<file path="config.mk">
export PLATFORM = ihp-sg13g2
export DESIGN_NAME = demux1to8_32b_stream
export DESIGN_NICKNAME = d
export VERILOG_FILES = /design/src/rtl/demux_pkg.sv /design/src/rtl/demux_out_slot.sv /design/src/rtl/demux1to8_32b_stream.sv
export SDC_FILE = /design/constraint.sdc
export NUM_CORES = 1
export LEC_CHECK = 0
export ABC_CLOCK_PERIOD_IN_PS = 1500
export BUFFER_PORTS_ARGS = -buffer_cell sg13g2_buf_2
export CAP_MARGIN = 20
export CORE_AREA = 20 20 205 226
export DETAILED_ROUTE_END_ITERATION = 7
export DIE_AREA = 0 0 225 246
export GPL_ROUTABILITY_DRIVEN = 0
export GPL_TIMING_DRIVEN = 1
export PLACE_DENSITY_LB_ADDON = 0.12
export SYNTH_ARGS = -nofsm -noshare
export SYNTH_HDL_FRONTEND = slang
export SYNTH_SLANG_ARGS = --single-unit
</file>
<file path="constraint.sdc">
create_clock -name clk -period 1.5 [get_ports clk]
set_input_delay 0.15 -clock clk [delete_from_list [all_inputs] [get_ports clk]]
set_output_delay 0.15 -clock clk [all_outputs]
set_load 0.1 [all_outputs]
</file>
<file path="src/rtl/demux_pkg.sv">
// Shared constants and the channel-slice helper for the 1-to-8 word demux.
// Slices the flattened multi-channel bus: bus[`DEMUX_SLICE(k, w)] selects channel k.
`ifndef DEMUX_SLICE
`define DEMUX_SLICE(k, w) (k)*(w) +: (w)
`endif

package demux_pkg;
    localparam int unsigned DEMUX_WIDTH = 32;
    localparam int unsigned DEMUX_SEL_W = 3;
    localparam int unsigned DEMUX_N     = 2**DEMUX_SEL_W;
endpackage

</file>
<file path="src/rtl/demux_out_slot.sv">
// One-entry output holding register with valid/ready handshake.
module demux_out_slot
    import demux_pkg::*;
#(
    parameter int unsigned WIDTH = DEMUX_WIDTH
) (
    input  logic             clk,
    input  logic             rst_n,
    input  logic             load,
    input  logic [WIDTH-1:0] data_in,
    input  logic             out_ready,
    output logic             full,
    output logic [WIDTH-1:0] data_out,
    output logic             slot_ready
);

    // A fill wins over a drain in the same cycle, giving 1 word/cycle throughput.
    always_ff @(posedge clk) begin
        if (!rst_n) begin
            full     <= 1'b0;
            data_out <= '0;
        end else if (load) begin
            full     <= 1'b1;
            data_out <= data_in;
        end else if (out_ready) begin
            full     <= 1'b0;
        end
    end

    assign slot_ready = !full || out_ready;

endmodule

</file>
<file path="src/rtl/demux1to8_32b_stream.sv">
// Registered 1-to-8 stream demux: select decode and in_ready mux over eight slots.
// Optional broadcast input enabled by defining DEMUX1TO8_BCAST_EN.
module demux1to8_32b_stream
    import demux_pkg::*;
#(
    parameter int unsigned WIDTH = DEMUX_WIDTH,
    parameter int unsigned SEL_W = DEMUX_SEL_W
) (
    input  logic                       clk,
    input  logic                       rst_n,
    input  logic                       in_valid,
    output logic                       in_ready,
    input  logic [SEL_W-1:0]           in_sel,
    input  logic [WIDTH-1:0]           in_data,
`ifdef DEMUX1TO8_BCAST_EN
    input  logic                       in_bcast,
`endif
    output logic [(2**SEL_W)-1:0]       out_valid,
    input  logic [(2**SEL_W)-1:0]       out_ready,
    output logic [(2**SEL_W)*WIDTH-1:0] out_data
);

    localparam int unsigned N = 2**SEL_W;

    logic [N-1:0] slot_ready;
    logic [N-1:0] load;

    always_comb begin
        load     = '0;
        in_ready = slot_ready[in_sel];
`ifdef DEMUX1TO8_BCAST_EN
        if (in_bcast) begin
            in_ready = &slot_ready;
        end
        if (in_valid && in_ready) begin
            if (in_bcast) begin
                load = '1;
            end else begin
                load[in_sel] = 1'b1;
            end
        end
`else
        if (in_valid && in_ready) begin
            load[in_sel] = 1'b1;
        end
`endif
    end

    for (genvar k = 0; k < N; k++) begin : g_slot
        demux_out_slot #(
            .WIDTH(WIDTH)
        ) u_slot (
            .clk        (clk),
            .rst_n      (rst_n),
            .load       (load[k]),
            .data_in    (in_data),
            .out_ready  (out_ready[k]),
            .full       (out_valid[k]),
            .data_out   (out_data[`DEMUX_SLICE(k, WIDTH)]),
            .slot_ready (slot_ready[k])
        );
    end

endmodule

</file>
---- Yosys cells after proc, flatten, opt, wreduce, memory -nomap -nowiden ----
Index checks and enable logic that the tools add are counted.
storage, ports and cells
  word-level logic and storage cells ...... 65
  output and inout bits ................... 265
  input bits .............................. 46
  register bits after elaboration ......... 264
operators by class
  reductions and logical operators ........ 26
  multiplexer cells ....................... 21
  order comparisons ....................... 2
operator list
  kind                                                                          number
  1-bit two-way mux                                                             18
  2-bit nonzero test                                                            8
  1-bit logical NOT                                                             8
  1-bit logical OR                                                              8
  8-bit two-way mux                                                             1
  3-bit by 4-bit less-than comparator with 1-bit output, second input constant  1
  1-bit binary-select mux with 3-bit select                                     1
  1-bit demux with 3-bit select                                                 1
  3-bit by 1-bit >= comparator with 1-bit output, second input constant         1
  1-bit logical AND                                                             2

---- Depth between registers and ports, before layout ----
Gate-level depths: netlist (run 1).
  depth in word-level cells ............... 7
  depth in mapped cells ................... 8
  mapped depth without buffers ............ 4

---- Modules after synthesis ----
A second synthesis (run 1) with hierarchy kept.
unflattened totals
  cell total of the unflattened synthesis .. 1,180
  area total of the unflattened synthesis .. 22,877.8 µm²
by module, submodules not included
  module                area an instance (µm²)  seq. area each (µm²)  times used  cells an instance
  demux_out_slot        2,819.6                 1,616.6               8           144
  demux1to8_32b_stream  321.1                   0.0                   1           28

---- Least setup slack after synthesis (run 1) ----
OpenSTA, ideal clock, no wires.
  path type ............................... input-to-output
  from .................................... input in_sel[0]
  to ...................................... output in_ready
  stages .................................. 4
  required time ........................... 1.350 ns
  data arrival time ....................... 1.145 ns
  path buffers ............................ 1
  setup slack ............................. 0.205 ns
  path through ............................ buf_16 -> mux2_1 -> a22oi_1 -> o21ai_1
on the way
  cells in the longest elaborated chain, start to end .. 2
RTL lines
  element                                    RTL line                    RTL
  from (decl)                                demux1to8_32b_stream.sv:13  input logic [SEL_W-1:0] in_sel,
  1-bit binary-select mux with 3-bit select  demux1to8_32b_stream.sv:30  in_ready = slot_ready[in_sel];
  1-bit two-way mux (not written as such)    demux1to8_32b_stream.sv:30
  to (decl)                                  demux1to8_32b_stream.sv:12  output logic in_ready,
No other way between the ends. The select of a mux whose other input is x is not followed.

---- Final worst setup path (run 1) ----
  from .................................... register g_slot[6].u_slot.full
  to ...................................... output in_ready
on the way
  cells in the longest elaborated chain, start to end .. 4
RTL lines
  element                                    RTL line                    RTL
  from (decl)                                demux_out_slot.sv:12        output logic full,
  from (signal assigned)                     demux_out_slot.sv:20        full <= 1'b0;
  from (signal assigned)                     demux_out_slot.sv:23        full <= 1'b1;
  from (signal assigned)                     demux_out_slot.sv:26        full <= 1'b0;
  1-bit logical NOT                          demux_out_slot.sv:30        assign slot_ready = !full || out_ready;
  1-bit logical OR                           demux_out_slot.sv:30
  1-bit binary-select mux with 3-bit select  demux1to8_32b_stream.sv:30
  1-bit two-way mux (not written as such)    demux1to8_32b_stream.sv:30
No other way between the ends. The select of a mux whose other input is x is not followed.

==> out/metrics.csv, run 1 <==
metric,value,unit
Worst-path clk slew,0.03,ns
mapped cell area,21500,um2
final setup fails,0,
grt total ovfl,0,
DR vias/cell,5.333,
Final HPWL DP,39980,um
crit start category,register,
time the worst path needs with I/O delays and setup,1.369,ns
final clock period utilization by the worst path,0.9124,
"Max stage delay cell, worst path",dfrbpq_1,
multi-input combinational cell area,6851,um2
TritonCTS buffer count,42,
worst skew pair latency,0.31,ns
cts hold-fix bufs,0,
Ports,311,
CP required,1.35,ns
drt initial violations,519,
Peak VDD IR,10340,uV
crit path DAT,1.22,ns
first-pass GRT wire length,74100,um
total power,17430,uW
NetSw,3116,uW
# nets final,1748,
share of cells above drive strength 1,0.2285,
Sequential Power Share,0.561,
Slew Limit Fails,0,
Max Cap Viol,0,
Avg Inst Size Synth,20.04,um2
CTS sink cnt,264,
Commonest cells post-synth,"264 x dfrbpq_1, 129 x nand2_1, 104 x a21oi_1, 104 x nand2b_1, 99 x mux2_1",
Die W,225,um
"Top FF cell, synth",dfrbpq_1,
Critical Path Sink Type,primary output,
most numerous cell in the Yosys netlist,dfrbpq_1,
postcts setup bufs,0,
DIE HEIGHT,246,um
outcome,completed,
# port buffers,310,
Bufs and invs on worst path,1,
TritonCTS clock tree,built,
register area,12930,um2
Synth area leader,dfrbpq_1,
Clock Path Buffers,3,
area fraction of the dominant cell type after synthesis,0.6015,
clk root buf,buf_8,
Slew Limit Headroom,0.8608,
via count,9104,
Final Cell Area,27680,um2
initial antenna violation count,0,
Syn. warnings,1,
Detail Route Antenna Nets,0,
CP Max Fanout,3,
critical path cell sequence,nand2b_1 -> mux2_1 -> a221oi_1 -> o21ai_1 -> buf_2,
Clock Skew,0.009456,ns
Die ar.,55350,um2
Internal,14310,uW
WL/cell,30.21,um
Leak,0.7721,uW
Final Util,0.7475,
post-cts resize count,0,
WL final,51560,um
Cell Pwr Density,629.9,nW/um2
DRC errors left,0,
switching share of power,0.1788,
All-Layer GR Usage,0.1194,
RSZ-0062 raised after global routing,no,
H-tree depth,3,
Synth Instances,1073,
vias in the first global route,9260,
Crit Path Category,register to primary output,
"Seq/Total Area, Yosys",0.6015,
Synth cell types,25,
Starting Density,0.5808,
max-fanout violation count,0,
Pre-antenna DRT Iters,5,
Well Taps,0,
fmax,0.7307,GHz
CP peak stage delay,0.20,ns
largest net degree at the start of global routing,9,
post-route setup TNS,0,ns
Clk pwr share,0.368,
Area Overhead vs Synth,28.71,%
"flops & latches, synth",264,
endpoints failing hold,0,
Worst Tran Pin Value,0.3491,ns
Logic pwr share,0.071,
number of diodes,0,
# fillers,1590,
Core ar.,37020,um2
FP Rows,53,
DP Area,25650,um2
worst min-delay path class,primary input to register,
Synth area leaders,"dfrbpq_1 60%, mux2_1 8.4%, a21oi_1 4.4%",
crit-path leading delay family,compound AO/OA/AOI/OAI gates,
cells in the final DEF (no fill, tap or decap), types with 10 or more instances in the layout:
cell | Yosys | layout
buf_2 | 10 | 327
dfrbpq_1 | 264 | 264
tiehi | 1 | 264
nand2_1 | 129 | 129
buf_1 | 72 | 111
nand2b_1 | 104 | 104
a21oi_1 | 104 | 104
mux2_1 | 99 | 99
and2_1 | 97 | 97
nand3_1 | 67 | 67
o21ai_1 | 65 | 65
buf_16 | 8 | 40
buf_8 | 21 | 10
per-layer routing:
| metal | wire [um] | track usage | share of wire |
|---|---|---|---|
| Metal5 | 0 | 0 | 0 |
| Metal3 | 23050 | 0.1879 | 0.45 |
| Metal2 | 26880 | 0.2974 | 0.52 |
| Metal4 | 1631 | 0.004393 | 0.032 |
registers in the layout, summed over array words and instances (netlist names):
signal	cells
g_slot.u_slot.data_out	256
g_slot.u_slot.full	8
path summary, 6_finish.rpt:
kind	start	to	slack (ns)	cells after the start
worst max-delay path	g_slot[6].u_slot.full	in_ready	0.13	5
worst min-delay path	out_ready[7]	g_slot[7].u_slot.full	0.09	3
worst max register to register	g_slot[7].u_slot.full	g_slot[7].u_slot.data_out[5]	0.25	6
worst min register to register	g_slot[4].u_slot.data_out[10]	g_slot[4].u_slot.data_out[10]	0.28	2
per-stage QoR:
| stage | hold slack [ns] | std cells | setup WS [ns] |
|---|---|---|---|
| 2_1_floorplan | 0.2938 | 1336 | 0.2047 |
| 6_report | 0.08794 | 1707 | 0.1314 |
| 4_1_cts | 0.06655 | 1707 | 0.1313 |
| 3_5_place_dp | 0.2799 | 1658 | 0.1640 |
| 5_1_grt | 0.06702 | 1707 | 0.03208 |
| 3_3_place_gp | 0.2754 | 1656 | 0.1919 |
cells by family (layout without fill, tap and decap cells):
family | Yosys count | count (layout) | share of synthesized area
DFF | 264 | 264 | 0.6015
buffers and inverters | 130 | 501 | 0.07957
and+or+nand+nor | 408 | 408 | 0.1626
other | 1 | 264 | 0.0003375
AOI/OAI and AO/OA | 171 | 171 | 0.07248
muxes | 99 | 99 | 0.08354
worst register-to-register path, delay by kind of cell (launching register included):
kind	cells	stage delay (ns)
AND/OR/NAND/NOR	3	0.47
buffers and inverters	2	0.36
flip-flops	1	0.19
AO/OA/AOI/OAI	1	0.09
power by group through the flow:
stage	clock, uW	combinational (uW)	sequential (uW)
5_1_grt	6660	1310	9790
6_report	6420	1230	9780
4_1_cts	6430	1220	9780
3_3_place_gp	0	1200	9850
3_5_place_dp	0	1210	9860
2_1_floorplan	0	488	10300
cell type report:
cell class / instances / share of cell area
clock buffer: 49 / 0.07323
sequential: 264 / 0.4673
timing repair buffer: 448 / 0.1419
inverter: 4 / 0.0007867
multi-input combinational: 678 / 0.2476
tie: 264 / 0.06923
No activity file was read; power rests on OpenSTA's default activity.
==> run 2, diff against run 1 <==
Settings changed: ABC_AREA from default to 1, CORE_AREA 20 20 205 226 to 20 20 221 244, DIE_AREA 0 0 225 246 to 0 0 241 264.
==> run 2 against run 1 <==
Effect of this change: sequential power is 1% higher; clock skew about the same; cell area is 21% higher; global-route usage increased by 1.0 points; critical path type is now register to register; worst setup slack worse by 0.040 ns; area after synthesis up 24%; highest routed layer is now Metal5.
==> out/metrics.csv, run 2 <==
metric,value,unit
switching share of power,0.2045,
final setup fails,0,
WL/cell,28.57,um
Synth area leader,dfrbpq_1,
first-pass GRT wire length,94380,um
critical path cell sequence,nand2b_1 -> buf_4 -> nand2_2 -> nand2_2 -> nor2_2 -> nand2_2 -> buf_2 -> buf_2 -> buf_2 -> buf_1 -> nand4_1 -> nand2_1 -> nor2b_2,
Clock Path Buffers,3,
Slew Limit Headroom,0.8426,
"flops & latches, synth",264,
biggest regs,"g_slot.u_slot.data_out (256), g_slot.u_slot.full (8)",
Final HPWL DP,50890,um
number of diodes,0,
final clock period utilization by the worst path,0.9393,
multi-input combinational cell area,11130,um2
DIE HEIGHT,264,um
reg2reg path depth,13,
Worst Tran Pin Value,0.3947,ns
TritonCTS clock tree,built,
DR vias/cell,5.644,
share of cells above drive strength 1,0.3358,
Max Cap Viol,0,
# nets final,2298,
reg2reg start,g_slot[6].u_slot.full,
Worst-path clk slew,0.03,ns
Synth cell types,23,
Commonest cells post-synth,"264 x dfrbpq_1, 264 x nand2_1, 256 x nand4_1",
initial antenna violation count,0,
crit start category,register,
CP peak stage delay,0.20,ns
placed insts,2197,
"commonest non-fill, non-tap cell in the layout",buf_2,
CTS sink cnt,264,
vias in the first global route,12540,
via count,12740,
endpoints failing hold,0,
mapped cell area,26640,um2
Largest Register,g_slot.u_slot.data_out,
Detail Route Antenna Nets,0,
max reg flops,256,
outcome,completed,
Synth area leaders,"dfrbpq_1 49%, nand4_1 10%, nand2b_2 7.9%",
CP Max Fanout,8,
Clk pwr share,0.345,
Slew Limit Fails,0,
Leak,0.9070,uW
Non-Filler Instances,2257,
Hold Path Stages,4,
Sequential Power Share,0.530,
time the worst path needs with I/O delays and setup,1.409,ns
Clock Skew,0.008956,ns
Critical Path Sink Type,register,
area fraction of the dominant cell type after synthesis,0.4854,
# fillers,1898,
hold wc startpoint,out_ready[5],
Synth Instances,1538,
"commonest cells after routing, fill and taps aside","347 x buf_2, 264 x tiehi, 262 x dfrbpq_1",
FP Rows,58,
worst min-delay path class,primary input to register,
cts hold-fix bufs,0,
H-tree depth,3,
Internal,14850,uW
TritonCTS buffer count,42,
# port buffers,310,
Syn. warnings,1,
"Max stage delay cell, worst path",dfrbpq_2,
worst skew pair latency,0.31,ns
Pre-antenna DRT Iters,4,
fmax,0.7097,GHz
max-fanout violation count,0,
largest net degree at the start of global routing,9,
Fin Hold WS,0.08442,ns
DRC errors left,0,
Logic pwr share,0.125,
Cell Pwr Density,556.1,nW/um2
crit path DAT,1.59,ns
register area,12940,um2
grt total ovfl,0,
drt initial violations,846,
Die ar.,63620,um2
Area Overhead vs Synth,25.99,%
clk root buf,buf_8,
Peak VDD IR,16380,uV
crit path launch,g_slot[6].u_slot.full,
Avg Inst Size Synth,17.32,um2
"Top FF cell, synth",dfrbpq_1,
NetSw,3818,uW
CP required,1.69,ns
Well Taps,0,
Ports,311,
"Seq/Total Area, Yosys",0.4854,
Die W,241,um
All-Layer GR Usage,0.1297,
WL final,64480,um
Crit Path Category,register to register,
Core ar.,43990,um2
Starting Density,0.6057,
==> run 2: final cells by class <==
type / instances / share of cell area
flip-flops and latches: 264 / 0.3854
multi-input cells: 1075 / 0.3314
repair buffers: 565 / 0.1586
clock buffers: 49 / 0.06037
tie cells: 264 / 0.05707
inverters: 40 / 0.007188
==> run 2: through the flow <==
step                         TNS, ns  worst slack [ns]  total power [uW]  utilization  cell area (um2)
final                              0           0.09103             18670       0.7632            33570
after global routing      -0.0005599        -0.0005599             19050       0.7632            33570
after CTS                  -0.009846         -0.009846             18630       0.7603            33440
after detailed placement     -0.2314          -0.04900             12230       0.7130            31360
after global placement    -0.0006990        -0.0006990             12200       0.7128            31360
after floorplan                    0            0.2227             11790            -            28550
==> run 2: worst max-delay path: cells and delay by family (launching register included) <==
family | cells | cell delay [ns]
buffers and inverters | 5 | 0.59
AND/OR/NAND/NOR | 8 | 0.49
flip-flops | 1 | 0.20
==> run 2: cell families (layout without fill, tap and decap cells) <==
logic type / Yosys count / after routing / synth area share
AOI/OAI and AO/OA: 8 / 8 / 0.002724
buffers and inverters: 198 / 654 / 0.09772
DFF: 264 / 264 / 0.4854
other: 1 / 264 / 0.0002724
and+or+nand+nor: 1067 / 1067 / 0.4139
==> run 2: per-layer routing <==
layer | vias to the layer above | GRT usage | routed length [um]
Metal5 | - | 0 | 38
Metal4 | 6 | 0.003232 | 2983
Metal3 | 432 | 0.2074 | 28880
Metal2 | 5857 | 0.3208 | 32570
Metal1 | 6444 | - | -
==> run 2: path summary, 6_finish.rpt <==
path                                   end  slack, ns
min                  g_slot[5].u_slot.full       0.08
max          g_slot[1].u_slot.data_out[20]       0.09
min reg2reg          g_slot[4].u_slot.full       0.34
max reg2reg  g_slot[1].u_slot.data_out[20]       0.09
==> run 2: power by group through the flow <==
stage	clock [uW]	sequential [uW]	combinational (uW)
after floorplan	0	10600	1180
after global placement	0	9960	2240
after detailed placement	0	9960	2270
after CTS	6450	9890	2290
after global routing	6680	9900	2470
final	6440	9890	2330
==> run 2: what timing repair did <==
action / 4_1_cts / 5_1_grt
gates resized for setup: 3 / 18
pin swaps: 1 / 0
setup buffers: 4 / 7
endpoints found under the setup margin: 1 / 121
==> run 3, diff against run 2 <==
Settings changed: ABC_CLOCK_PERIOD_IN_PS 1500 to 1150, CORE_AREA 20 20 221 244 to 20 20 239 264, DIE_AREA 0 0 241 264 to 0 0 259 284, RECOVER_POWER from default to 25.
Clock period 1.5 ns to 1.15 ns, I/O delays scaled along.
==> run 3 against run 2 <==
Effect of this change: the run now ends with setup timing unresolved; routed wire length rose by 5.6%; cell area rose by 9.1%; clock power rose by 32%; non-clock buffer count rose by 85; sequential cell count did not move; final cell count rose by 3.8%; largest cell class unchanged; highest routed layer unchanged.
==> out/metrics.csv, run 3 (synthesis gave the netlist of run 2 again) <==
metric,value,unit
via count,13000,
Worst R2R Setup Slack,-0.20,ns
Pre-antenna DRT Iters,5,
"Max stage delay cell, worst path",dfrbpq_2,
RSZ-0062 raised after global routing,yes,
biggest regs,"g_slot.u_slot.data_out (256), g_slot.u_slot.full (8)",
Max Cap Viol,0,
PnR worst setup slack,-0.2047,ns
CP Max Fanout,8,
largest net degree at the start of global routing,9,
Hold Crit Endpoint,g_slot[5].u_slot.full,
endpoints failing hold,0,
Die W,259,um
share of cells above drive strength 1,0.3471,
Metal3 GRT Util,0.1833,
register area,12930,um2
"commonest non-fill, non-tap cell in the layout",buf_2,
H-tree depth,3,
Non-Filler Instances,2342,
WL final,68070,um
Peak VDD IR,33120,uV
Final Util,0.7041,
Worst-path clk slew,0.03,ns
grt total ovfl,0,
time the worst path needs with I/O delays and setup,1.355,ns
# port buffers,310,
Bufs and invs on worst path,5,
reg-to-reg endpoint,g_slot[5].u_slot.data_out[20],
Die ar.,73560,um2
"commonest cells after routing, fill and taps aside","287 x buf_2, 264 x tiehi, 263 x dfrbpq_1",
first-pass GRT wire length,96940,um
critical path cell sequence,nand2_2 -> nand3_1 -> nand2_1 -> nor2_2 -> nand2_2 -> buf_2 -> buf_8 -> nand3_1 -> buf_4 -> buf_16 -> buf_16 -> nand2b_1 -> nor2b_2,
GR Util Metal4,0.004362,
final clock period utilization by the worst path,1.178,
Area Overhead vs Synth,37.45,%
worst min-delay path class,primary input to register,
clk root buf,buf_8,
reg2reg path depth,13,
CTS sink cnt,264,
WL/cell,29.07,um
Crit Path Category,register to register,
total power,25020,uW
reg2reg start,g_slot[1].u_slot.full,
cts hold-fix bufs,0,
Cell Pwr Density,683.1,nW/um2
hold wc startpoint,out_ready[5],
max reg flops,256,
final setup fails,264,
fmax,0.7382,GHz
Ports,311,
TritonCTS buffer count,42,
crit-path leading delay family,simple AND/OR/NAND/NOR gates,
Slew Limit Headroom,0.8171,
Slew Limit Fails,0,
Leak,1.269,uW
CP peak stage delay,0.20,ns
Critical Path Sink Type,register,
GRT busiest layer,Metal2,
crit start category,register,
grt Metal2 use,0.2878,
initial antenna violation count,0,
max-fanout violation count,0,
Well Taps,0,
DR vias/cell,5.549,
Worst Tran Pin Value,0.4586,ns
Final Cell Area,36620,um2
Hold Path Stages,4,
DRC errors left,0,
Clock Path Buffers,3,
CP required,1.34,ns
Detail Route Antenna Nets,0,
Starting Density,0.5123,
number of diodes,0,
placed insts,2262,
All-Layer GR Usage,0.1164,
Clock Skew,0.009407,ns
TritonCTS clock tree,built,
FP Rows,63,
multi-input combinational cell area,11230,um2
# fillers,2467,
failing checks,setup timing,
outcome,"finished, violations left",
Core ar.,52010,um2
# nets final,2383,
crit path DAT,1.54,ns
DP Area,32670,um2
DIE HEIGHT,284,um
Final HPWL DP,52280,um
vias in the first global route,12890,
drt initial violations,730,
worst skew pair latency,0.31,ns
Largest Register,g_slot.u_slot.data_out,
[run 3: metrics by stage]
stage               setup TNS, ns  worst slack, ns  hold WS [ns]
floorplan                  -2.605         -0.01814        0.2614
global placement           -44.99          -0.2609        0.3180
detailed placement         -55.06          -0.4132        0.3247
CTS                        -37.46          -0.2166      0.009390
global route               -56.26          -0.2821      0.007863
finish                     -37.89          -0.2047       0.02945
[run 3: report_power, final]
| group | internal [uW] | switching, uW |
|---|---|---|
| sequential | 12800 | 99.6 |
| combinational | 1440 | 2190 |
| clock | 5610 | 2890 |
| total | 19800 | 5180 |
[run 3: worst reg2reg max path, stage by stage (launching register included)]
cell and delay (ns):
dfrbpq_2 0.20, nand2_2 0.10, nand3_1 0.07, nand2_1 0.07
nor2_2 0.07, nand2_2 0.07, buf_2 0.09, buf_8 0.09
nand3_1 0.04, buf_4 0.12, buf_16 0.09, buf_16 0.07
nand2b_1 0.06, nor2b_2 0.09
[run 3: layout make-up]
class                      instances  share of cell area
inverter                          40            0.006788
clock buffer                      49             0.05534
timing repair buffer             650              0.2256
multi-input combinational       1075              0.3067
sequential                       264              0.3532
tie                              264             0.05232
[run 3: timing repair]
item,in CTS,in global routing
endpoints found under the setup margin,264,265
gates resized for setup,84,103
pin swaps,3,3
setup buffers,22,17
[run 3: per-layer routing]
layer	part of all wire	wire, um
Metal2	0.52	35220
Metal3	0.44	29720
Metal4	0.046	3134
Metal5	0.000073	5
[run 3: worst max path at each step]
stage / from / endpoint / slack (ns) / depth (start not counted)
after floorplan: in_sel[2] / g_slot[4].u_slot.data_out[0] / -0.02 / 14
after global placement: in_sel[0] / g_slot[2].u_slot.data_out[23] / -0.26 / 12
after detailed placement: in_sel[2] / g_slot[1].u_slot.data_out[8] / -0.41 / 14
after CTS: g_slot[1].u_slot.full / in_ready / -0.22 / 10
after global routing: g_slot[1].u_slot.full / g_slot[1].u_slot.data_out[6] / -0.28 / 13
final: g_slot[1].u_slot.full / g_slot[5].u_slot.data_out[20] / -0.20 / 13
